==> src/rtl/instruction_sequencer.sv <==
// instruction_sequencer: SAP-2 fetch/decode/execute control sequencer.
// A T-state register steps each instruction through fetch (T0-T1) and
// execute (T2-T4); control strobes are decoded combinationally from the
// current state and the instruction register contents.
module instruction_sequencer #(
   parameter int unsigned               ALU_OP_WIDTH = 4,
   parameter logic [ALU_OP_WIDTH-1:0]   ALU_SUB_CODE = 4'd1
) (
   input  logic                    clk,
   input  logic                    rst_n,
   input  logic                    clk_en,
   input  logic [7:0]              i_instruction,
   input  logic                    i_zero,
   input  logic                    i_carry,
   input  logic                    i_odd,
   output logic                    o_pc_out,
   output logic                    o_pc_inc,
   output logic                    o_pc_load,
   output logic                    o_mar_load,
   output logic                    o_ram_out,
   output logic                    o_ram_write,
   output logic                    o_ir_load,
   output logic                    o_a_load,
   output logic                    o_a_out,
   output logic                    o_t_load,
   output logic                    o_alu_out,
   output logic                    o_latch_flags,
   output logic [ALU_OP_WIDTH-1:0] o_alu_op,
   output logic                    o_halt,
   output logic [2:0]              o_tstate
);

   typedef enum logic [2:0] {
      T0   = 3'd0,
      T1   = 3'd1,
      T2   = 3'd2,
      T3   = 3'd3,
      T4   = 3'd4,
      HALT = 3'd7
   } state_t;

   typedef enum logic [3:0] {
      CLS_NOP = 4'h0,
      CLS_LDA = 4'h1,
      CLS_STA = 4'h2,
      CLS_LDT = 4'h3,
      CLS_ALU = 4'h4,
      CLS_CMP = 4'h5,
      CLS_JMP = 4'h6,
      CLS_JCC = 4'h7,
      CLS_HLT = 4'hF
   } op_class_t;

   state_t     state;
   logic [3:0] op_class;
   logic [3:0] sub;
   logic       cond_flag;
   logic       jump_taken;

   assign op_class = i_instruction[7:4];
   assign sub      = i_instruction[3:0];
   assign o_tstate = state;

   // Jump condition: select flag by sub[1:0], invert with sub[2]; JMP always taken
   always_comb begin
      cond_flag = 1'b1;
      case (sub[1:0])
         2'b00:   cond_flag = i_zero;
         2'b01:   cond_flag = i_carry;
         2'b10:   cond_flag = i_odd;
         default: cond_flag = 1'b1;
      endcase
      jump_taken = (op_class == CLS_JMP) ? 1'b1 : (cond_flag ^ sub[2]);
   end

   // T-state register: advances only on enabled edges, HALT exits only by reset
   always_ff @(posedge clk or negedge rst_n) begin
      if (!rst_n) begin
         state <= T0;
      end else if (clk_en) begin
         case (state)
            T0: state <= T1;
            T1: state <= T2;
            T2: begin
               case (op_class)
                  CLS_LDA, CLS_STA, CLS_LDT, CLS_JMP, CLS_JCC: state <= T3;
                  CLS_HLT: state <= HALT;
                  default: state <= T0;
               endcase
            end
            T3: begin
               case (op_class)
                  CLS_LDA, CLS_STA: state <= T4;
                  default:          state <= T0;
               endcase
            end
            T4:      state <= T0;
            HALT:    state <= HALT;
            default: state <= T0;
         endcase
      end
   end

   // Per-state control decode; every strobe defaults low
   always_comb begin
      o_pc_out      = 1'b0;
      o_pc_inc      = 1'b0;
      o_pc_load     = 1'b0;
      o_mar_load    = 1'b0;
      o_ram_out     = 1'b0;
      o_ram_write   = 1'b0;
      o_ir_load     = 1'b0;
      o_a_load      = 1'b0;
      o_a_out       = 1'b0;
      o_t_load      = 1'b0;
      o_alu_out     = 1'b0;
      o_latch_flags = 1'b0;
      o_halt        = 1'b0;
      o_alu_op      = ALU_OP_WIDTH'(sub);
      case (state)
         T0: begin
            o_pc_out   = 1'b1;
            o_mar_load = 1'b1;
         end
         T1: begin
            o_ram_out = 1'b1;
            o_ir_load = 1'b1;
            o_pc_inc  = 1'b1;
         end
         T2: begin
            case (op_class)
               CLS_LDA, CLS_STA, CLS_LDT, CLS_JMP, CLS_JCC: begin
                  o_pc_out   = 1'b1;
                  o_mar_load = 1'b1;
               end
               CLS_ALU: begin
                  o_alu_out     = 1'b1;
                  o_a_load      = 1'b1;
                  o_latch_flags = 1'b1;
               end
               CLS_CMP: begin
                  o_latch_flags = 1'b1;
                  o_alu_op      = ALU_SUB_CODE;
               end
               default: ;
            endcase
         end
         T3: begin
            case (op_class)
               CLS_LDA, CLS_STA: begin
                  o_ram_out  = 1'b1;
                  o_mar_load = 1'b1;
                  o_pc_inc   = 1'b1;
               end
               CLS_LDT: begin
                  o_ram_out = 1'b1;
                  o_t_load  = 1'b1;
                  o_pc_inc  = 1'b1;
               end
               CLS_JMP, CLS_JCC: begin
                  o_ram_out = 1'b1;
                  o_pc_load = jump_taken;
                  o_pc_inc  = ~jump_taken;
               end
               default: ;
            endcase
         end
         T4: begin
            case (op_class)
               CLS_LDA: begin
                  o_ram_out = 1'b1;
                  o_a_load  = 1'b1;
               end
               CLS_STA: begin
                  o_a_out     = 1'b1;
                  o_ram_write = 1'b1;
               end
               default: ;
            endcase
         end
         HALT:    o_halt = 1'b1;
         default: ;
      endcase
   end

endmodule

==> config.mk <==
export PLATFORM = asap7
export DESIGN_NAME = instruction_sequencer
export DESIGN_NICKNAME = d
export VERILOG_FILES = /design/src/rtl/instruction_sequencer.sv
export SDC_FILE = /design/constraint.sdc
export NUM_CORES = 1
export LEC_CHECK = 0
export BUFFER_PORTS_ARGS = -buffer_cell BUFx4_ASAP7_75t_R
export CAP_MARGIN = 20
export CORE_MARGIN = 1
export CORE_UTILIZATION = 30
export CORNER = TC
export DETAILED_ROUTE_END_ITERATION = 6
export GPL_ROUTABILITY_DRIVEN = 0
export PLACE_DENSITY = 0.62
export SLEW_MARGIN = 20
export SYNTH_ARGS = -nofsm -noshare
export SYNTH_HDL_FRONTEND = slang
export SYNTH_SLANG_ARGS = --single-unit
==> constraint.sdc <==
# times in ps, capacitances in fF
create_clock -name clk -period 495 [get_ports clk]
set_clock_uncertainty 15 [all_clocks]
set_input_delay 49.5 -clock clk [delete_from_list [all_inputs] [get_ports clk]]
set_output_delay 49.5 -clock clk [all_outputs]
set_load 1 [all_outputs]
==> results of run 1 <==
per-stage QoR:
step	utilization	total power (W)
floorplan	-	0.0000506
global placement	0.471	0.0000697
CTS	0.486	0.0000817
global route	0.486	0.0000848
finish	0.486	0.0000811
detailed placement	0.471	0.0000696
synth_stat cells (all sizes together):
cell / n
TIEHI: 1
AND2: 9
AO21: 6
AOI22: 1
NOR2: 4
OR4: 2
NAND2: 1
BUF: 7
OA211: 1
AND4: 5
OAI21: 1
AND5: 1
OR2: 2
OA21: 2
AND3: 6
AOI21: 1
DFFASRHQN: 3
OR5: 1
OR3: 4
XNOR2: 2
AO221: 1
INV: 11
kinds of logic after synthesis:
family	Yosys count
compound gates	13
xor+xnor	2
buf+inv	18
flops	3
other cells	1
simple gates	35
metal layers:
layer	vias up	GRT usage
M4	24	0.0175
M6	0	0
M1	306	-
M7	-	0
M2	347	0.104
M3	53	0.0753
M5	0	0.0282
power groups by stage:
stage	sequential, W	combinational, W	clock, W
floorplan	0.0000142	0.0000364	0
global placement	0.0000178	0.0000518	0
detailed placement	0.0000178	0.0000518	0
CTS	0.0000177	0.0000521	0.0000118
global route	0.0000181	0.0000541	0.0000126
finish	0.0000178	0.0000515	0.0000118
timing repair:
| action | in CTS | in global routing |
|---|---|---|
| hold buffers | 1 | 0 |
| hold endpoints to repair | 3 | 0 |
| setup buffers | 0 | 0 |
path summary, 6_finish.rpt:
| check | from | slack, ps | end |
|---|---|---|---|
| worst max-delay path | o_tstate[1]$_DFFE_PN0P_ | 144 | o_alu_op[2] |
| worst min-delay path | rst_n | 11 | o_tstate[1]$_DFFE_PN0P_ |
| worst max register to register | o_tstate[2]$_DFFE_PN0P_ | 236 | o_tstate[2]$_DFFE_PN0P_ |
| worst min register to register | o_tstate[2]$_DFFE_PN0P_ | 69 | o_tstate[2]$_DFFE_PN0P_ |
| max in group asynchronous | rst_n | 440 | o_tstate[2]$_DFFE_PN0P_ |
| min in group clk | clk_en | 37 | o_tstate[2]$_DFFE_PN0P_ |
cell type report:
class,count,area share
tap,36,0.0894
multi-input combinational,50,0.432
sequential,3,0.0969
tie,3,0.0112
inverter,11,0.0522
timing repair buffer,34,0.293
clock buffer,4,0.0248
cells in the final DEF, fill, tap and decap left out, types with 2 or more instances in the layout:
| master | count |
|---|---|
| BUFx4 | 33 |
| AND2x2 | 8 |
| INVx1 | 7 |
| AND3x1 | 6 |
| BUFx2 | 5 |
| AO21x1 | 4 |
| NOR2x1 | 4 |
| OR3x1 | 4 |
| AND4x2 | 3 |
| DFFASRHQNx1 | 3 |
| TIEHIx1 | 3 |
| INVx2 | 2 |
| AND4x1 | 2 |
| AO21x2 | 2 |
| OA21x2 | 2 |
| XNOR2x2 | 2 |
| OR4x1 | 2 |
| OR2x2 | 2 |
critical path: stages (launching register included):
cell         delay, ps
DFFASRHQNx1         89
INVx6               21
AND3x1              30
AND4x1              45
NAND2x1             18
AND2x2              23
BUFx4               25
==> results.txt, run 1 <==
The area overhead of the layout relative to synthesis is 53.9%. The clock latency reported for the late side of the worst-skew pair is 34 ps. Dividing the detail-routed via count by the number of cells gives between 5 and 6. Power spread over the standard cell area amounts to between 6000 and 7000 nW/um^2.

The arrival time of the worst setup path came out at roughly 290 ps. The period utilization is 0.710. The standard-cell row count came out at 18. The setup slack after layout came out at 144 ps. The cell count after synthesis is 72.

The simple-gate portion of the synthesized area is 0.438. The flip-flop count of the largest register after layout came out at 3. The root buffer cell chosen for the clock tree is BUFx2.

For this run the aggregate overflow at the end of global routing stands at 0. The ratio of cells with drive above 1 in the final layout came out at 0.619. The HPWL reported at the end of detailed placement came out at around 150 microns. For the worst setup path, the data required time is between 400 and 500 ps.

The finished layout holds between 100 and 150 standard cells, fillers aside. The share of power burned in combinational logic is 0.635. The flow ran to the end, and the final reports show no timing, DRC or antenna violations. The relative max-transition margin is 0.743. The die footprint is slightly below 50 sq um. DFFASRHQNx1 takes more of the synthesized area than any other cell. The pin count of the biggest net entering global routing is 11. The count of port buffers added during placement is 33. Post-CTS repair changed the size of 0 cells. The total routed wirelength is approximately 180 microns. The worst hold slack across all endpoints came out at about 11 ps. The total number of vias is between 700 and 800.

Of the total power, the share spent switching nets is 0.374. The effective utilization at floorplan is 0.316. The buffer levels on the longest clock path is 2. The clock period minus final worst setup slack came out at roughly 350 ps. The multi-input combinational cell area came out at around 5.1 sq um.

The share of the Yosys chip area taken by registers is 0.149. The depth of the worst register-to-register path came out at 5. The cell area after layout is around 12 sq um. The number of antenna diodes is 0.

For this run, the number of Yosys warnings is 1. After synthesis the netlist holds a flip-flop and latch count of 3. TritonCTS built the clock tree. The max-capacitance violation count came out at 0. A synthesized cell averages about 0.11 sq um.

The number of global-route vias before repair came out at approximately 730. Setup total negative slack on the finished layout was measured at 0 ps. The number of optimization iterations in the first detailed-route pass came out at 2. The maximum resistive drop on vdd is about 2.1 mV. For this block, the initial DRC count from the detailed router was 45. The compound-cell area share of the yosys netlist was 0.185. The M4 routed wirelength is around 15 microns. For this run, the total global-route usage over all layers was measured as 0.0453.

The die outline height came out at 7.04 microns. The critical path is of the flop to primary output type. The leakage power is 11.1 nW. STA classifies the critical path endpoint as a primary output. Setup repair after global routing left no endpoint under its margin.

The routed wire length on M3 is about 73 microns. The post-synthesis share of cell area spent on full adders, half adders and majority gates came out at 0. For this run, design rule violations remaining after detail routing come to 0. The sequential cell area in the final layout came out at about 1.1 sq um. The biggest fanout along the worst timing path is 7. Counting tap cells, the placed design contains a total of approximately 140 instances.

The number of buffers added by the clock tree synthesis step is 3. The maximum achievable frequency is approximately 2800 MHz. The worst hold path belongs to the class primary input to asynchronous set/reset pin. The total of fill cells in the finished design is between 100 and 150. The internal power consumption came out at a little over 0.00005 W.

In this run the power spent charging and discharging nets is ~0.000030 W. For the pin with the worst max-slew slack, the measured transition is around 82 ps. The number of nets in the final layout came out at 120. The worst slack at placement came out at between 150 and 200 ps. The area of the core is around 24 sq um. The proportion of power drawn by the clock network came out at 0.145. The number of different library cells used by synthesis comes to 30. The proportion of power drawn by flip-flops and latches is 0.219. In this run the remaining antenna-violating nets after routing total 0. The die width is slightly above 7 microns. The share of Yosys cell area claimed by the top area cell type is 0.149. The parity-gate share of the synthesized area counting xor and xnor cells came out at 0.0421. The detailed router used layers up to and including M5.

Summing all placed instances gives a cell area of 11.4 sq um. CTS built an H-tree with a depth of 1. The post-CTS clock slew at the launch and capture registers of the worst setup and hold paths is between 9 and 10 ps.

The area of the mapped netlist came out at between 7 and 8 sq um. Counting every sink on the clock net gives 3. The category of the worst setup path launch point is a flop. The max-slew violation total from the final report is 0. The number of failing hold endpoints at the final stage was 0. For this block, wires on M2 add up to roughly 71 microns.

After synthesis, the cell types taking the most area are DFFASRHQNx1 15%, AND2x2 9.2%, AND3x1 6.9%, BUFx6f 5.7%, AND4x2 4.6%. The number of failing setup endpoints in the final timing report is 0. The boundary pin count is 34. After synthesis, the largest family of logic cells by area is simple AND/OR/NAND/NOR gates. After detailed routing, the average wire length per cell comes to between 1 and 1.5 microns.

The wire length of the first global-routing pass came out at about 300 microns.
No activity file was read; power rests on OpenSTA's default activity.
==> inputs of run 2 (changes only) <==
--- a/config.mk
+++ b/config.mk
@@ -12,7 +12,7 @@
 export CORNER = TC
 export DETAILED_ROUTE_END_ITERATION = 6
 export GPL_ROUTABILITY_DRIVEN = 0
-export PLACE_DENSITY = 0.62
+export PLACE_DENSITY = 0.64
 export SLEW_MARGIN = 20
 export SYNTH_ARGS = -nofsm -noshare
 export SYNTH_HDL_FRONTEND = slang
==> constraint.sdc (replaced) <==
# times in ps, capacitances in fF
create_clock -name clk -period 290 [get_ports clk]
set_clock_uncertainty 15 [all_clocks]
set_input_delay 29 -clock clk [delete_from_list [all_inputs] [get_ports clk]]
set_output_delay 29 -clock clk [all_outputs]
set_load 1 [all_outputs]
==> run 2 against run 1 <==
  * The run now ends with setup timing unresolved
  * Sequential share of layout area decreased by 0.87 points
  * Clock-buffer cell count unchanged
  * Combinational power increased by 130%
  * Setup slack got worse by 150 ps
  * Highest routed layer unchanged
==> results.txt, run 2 (synthesis results as in run 1) <==
The post-CTS clock slew at the launch and capture registers of the worst setup and hold paths is 10 ps (about the same). The setup slack after layout is -2.81 ps (-146 ps). The ratio of cells with drive above 1 in the final layout is 0.667 (+0.0476). The max-capacitance violation count is 0 (unchanged). The clock latency reported for the late side of the worst-skew pair is 34 ps (about the same). The die footprint is 49.6 sq um (unchanged). The number of nets with antenna violations after detailed routing came out at 0 (unchanged). In this run the critical register-to-register path is launched from o_tstate[2]$_DFFE_PN0P_. The final reports fail on setup timing. Setup repair after global routing could not meet its margin everywhere. The transition time at the pin with the least slew margin is 54.8 ps (-27.5 ps). The worst hold slack across all endpoints is 7.85 ps (-2.75 ps). The effective utilization at floorplan was 0.316 (unchanged). The count of port buffers added during placement was 33 (unchanged). The mean routed wirelength per cell is 1.30 microns (+4.1%). The critical path endpoint category is a primary output. The routed wire length on M3 came out at 86 microns (+18%). The M4 routed wirelength came out at 13 microns (-13%).

The area overhead of the layout relative to synthesis came out at 69.0%. The overflow left after global routing came out at 0 (unchanged). The maximum resistive drop on vdd is 3.87 mV (+83%). The die outline height came out at 7.04 microns (unchanged). The M2 wire length came to 76 microns (+7.0%). The detailed router's first-iteration violation count is 27 (-40%). The signal on the critical path passes through BUFx3 -> BUFx3 -> OR5x2 -> OA211x2 -> BUFx4. The biggest fanout along the worst timing path came to 4 (-3). The boundary pin count is 34 (unchanged). The flip-flop count of the largest register after layout is 3 (unchanged). The number of nets in the final layout is 129 (+7.5%). The die width is 7.04 microns (unchanged). The number of antenna diodes came out at 0 (unchanged).

Broken down by cell family, the worst path's largest delay share belongs to buffers and inverters. The depth of the worst register-to-register path came out at 6 (+1). The total routed wirelength came out at 195 microns (+11%). The clock period minus final worst setup slack is 293 ps. Dividing the final minimum period by the clock period gives 1.01.

The power density of the placed cells came out at 12,600 nW/um^2 (+83%). The worst hold path belongs to the class primary input to asynchronous set/reset pin. The pin count of the biggest net entering global routing came out at 11 (unchanged). The leakage power is 12.9 nW (+16%).

Leaving out fill and tap cells, the most frequent cells in the layout are 28 x BUFx4, 8 x AND2x2, 7 x INVx1, 7 x BUFx3, 6 x BUFx2. The arrival time of the worst setup path came out at 249 ps (-38 ps). The critical path in this run is classified as flop to primary output. Leaving out fill and tap cells, the most frequent cell in the layout is BUFx4. The number of optimization iterations in the first detailed-route pass is 2 (unchanged). The total number of vias was 794 (+8.8%). The relative max-transition margin came out at 0.829 (+0.0859). The total number of clock tree sinks came out at 3 (unchanged). The buffer levels on the longest clock path is 2 (unchanged).

The required time reported for the critical path endpoint is 246 ps (-184 ps). The most frequent cell on the critical path is BUFx3. The run finished, with violations left. The area of the core is 24.1 sq um (unchanged). The number of buffers added by the clock tree synthesis step is 3 (unchanged).

The endpoint identified for the worst register-to-register timing path is o_tstate[0]$_DFFE_PN0P_. The global-route usage over all layers is 0.0513 (+0.00598). The max-slew violation total from the final report is 0 (unchanged). The number of failing hold endpoints at the final stage was 0 (unchanged).

The number of failing setup endpoints in the final timing report is 5 (+5). The setup slack of the most critical reg-to-reg path was 35 ps (-202 ps). TritonCTS built the clock tree. The wire length of the first global-routing pass came out at 331 microns (+12%).

The remaining routing DRC violations came out at 0 (unchanged). The power consumption was 0.000163 W (+100%). The maximum achievable frequency came out at 3420 MHz.

The total number of H-tree levels is 1 (unchanged). The standard-cell row count is 18 (unchanged). The tree is rooted in a BUFx2. The number of vias per cell after detailed routing was 5.29 (+2.2%). The number of global-route vias before repair came out at 764 (+4.5%). The total buffers and inverters traversed by the critical path is 3 (+1). The category of the worst setup path launch point is a flop. The HPWL reported at the end of detailed placement came out at 162 microns (+6.7%). The largest individual stage delay along the critical path comes from the cell DFFASRHQNx1. The worst stage delay on the critical path was 55 ps (-34 ps).
==> run 2: worst max path at each step <==
stage	from	cells after the start	slack [ps]	endpoint
global route	o_tstate[1]$_DFFE_PN0P_	7	-9	o_alu_op[1]
CTS	o_tstate[1]$_DFFE_PN0P_	7	-4	o_alu_op[2]
finish	o_tstate[1]$_DFFE_PN0P_	5	-3	o_pc_inc
floorplan	o_tstate[1]$_DFFE_PN0P_	6	26	o_a_load
global placement	o_tstate[1]$_DFFE_PN0P_	6	16	o_alu_op[3]
detailed placement	o_tstate[1]$_DFFE_PN0P_	6	13	o_alu_op[2]
==> run 2: repair_timing <==
item / in CTS / in global routing
endpoints found under the hold margin: 3 / 0
hold buffers: 2 / 0
setup endpoints to repair: 8 / 8
gates resized for setup: 9 / 4
pin swaps: 6 / 4
setup buffers: 3 / 1
==> run 2: area by class of cell <==
class,instances,area (sq um)
clock buffers,4,0.292
tie cells,3,0.131
inverters,11,0.612
repair buffers,43,4.46
flip-flops and latches,3,1.14
multi-input cells,50,5.21
well taps,36,1.05
fillers,140,11.3
==> run 2: worst min-delay path, delay by kind of cell <==
kind / cells / cell delay, ps
buffers and inverters: 3 / 55
==> run 2: report_power, final <==
group | switching (W) | internal (W)
combinational | 0.0000462 | 0.0000733
sequential | 0.00000518 | 0.0000177
clock | 0.00000646 | 0.0000137
==> run 2: through the flow <==
| step | instance area (sq um) | TNS (ps) | setup slack [ps] | util | std cells |
|---|---|---|---|---|---|
| finish | 12.9 | -7.46 | -2.81 | 0.534 | 150 |
| global route | 12.9 | -47.1 | -8.72 | 0.534 | 150 |
| CTS | 12.6 | -16.4 | -4.16 | 0.522 | 149 |
| detailed placement | 11.7 | 0 | 13.2 | 0.486 | 140 |
| global placement | 11.7 | 0 | 16.4 | 0.486 | 140 |
| floorplan | 7.71 | 0 | 25.9 | - | 74 |
==> run 2: layer usage <==
| layer | vias up | global-route usage | part of all wire |
|---|---|---|---|
| M6 | 0 | 0 | 0 |
| M7 | - | 0 | 0 |
| M3 | 56 | 0.0861 | 0.44 |
| M4 | 25 | 0.0167 | 0.067 |
| M1 | 324 | - | - |
| M5 | 0 | 0.0350 | 0.092 |
| M2 | 389 | 0.117 | 0.39 |
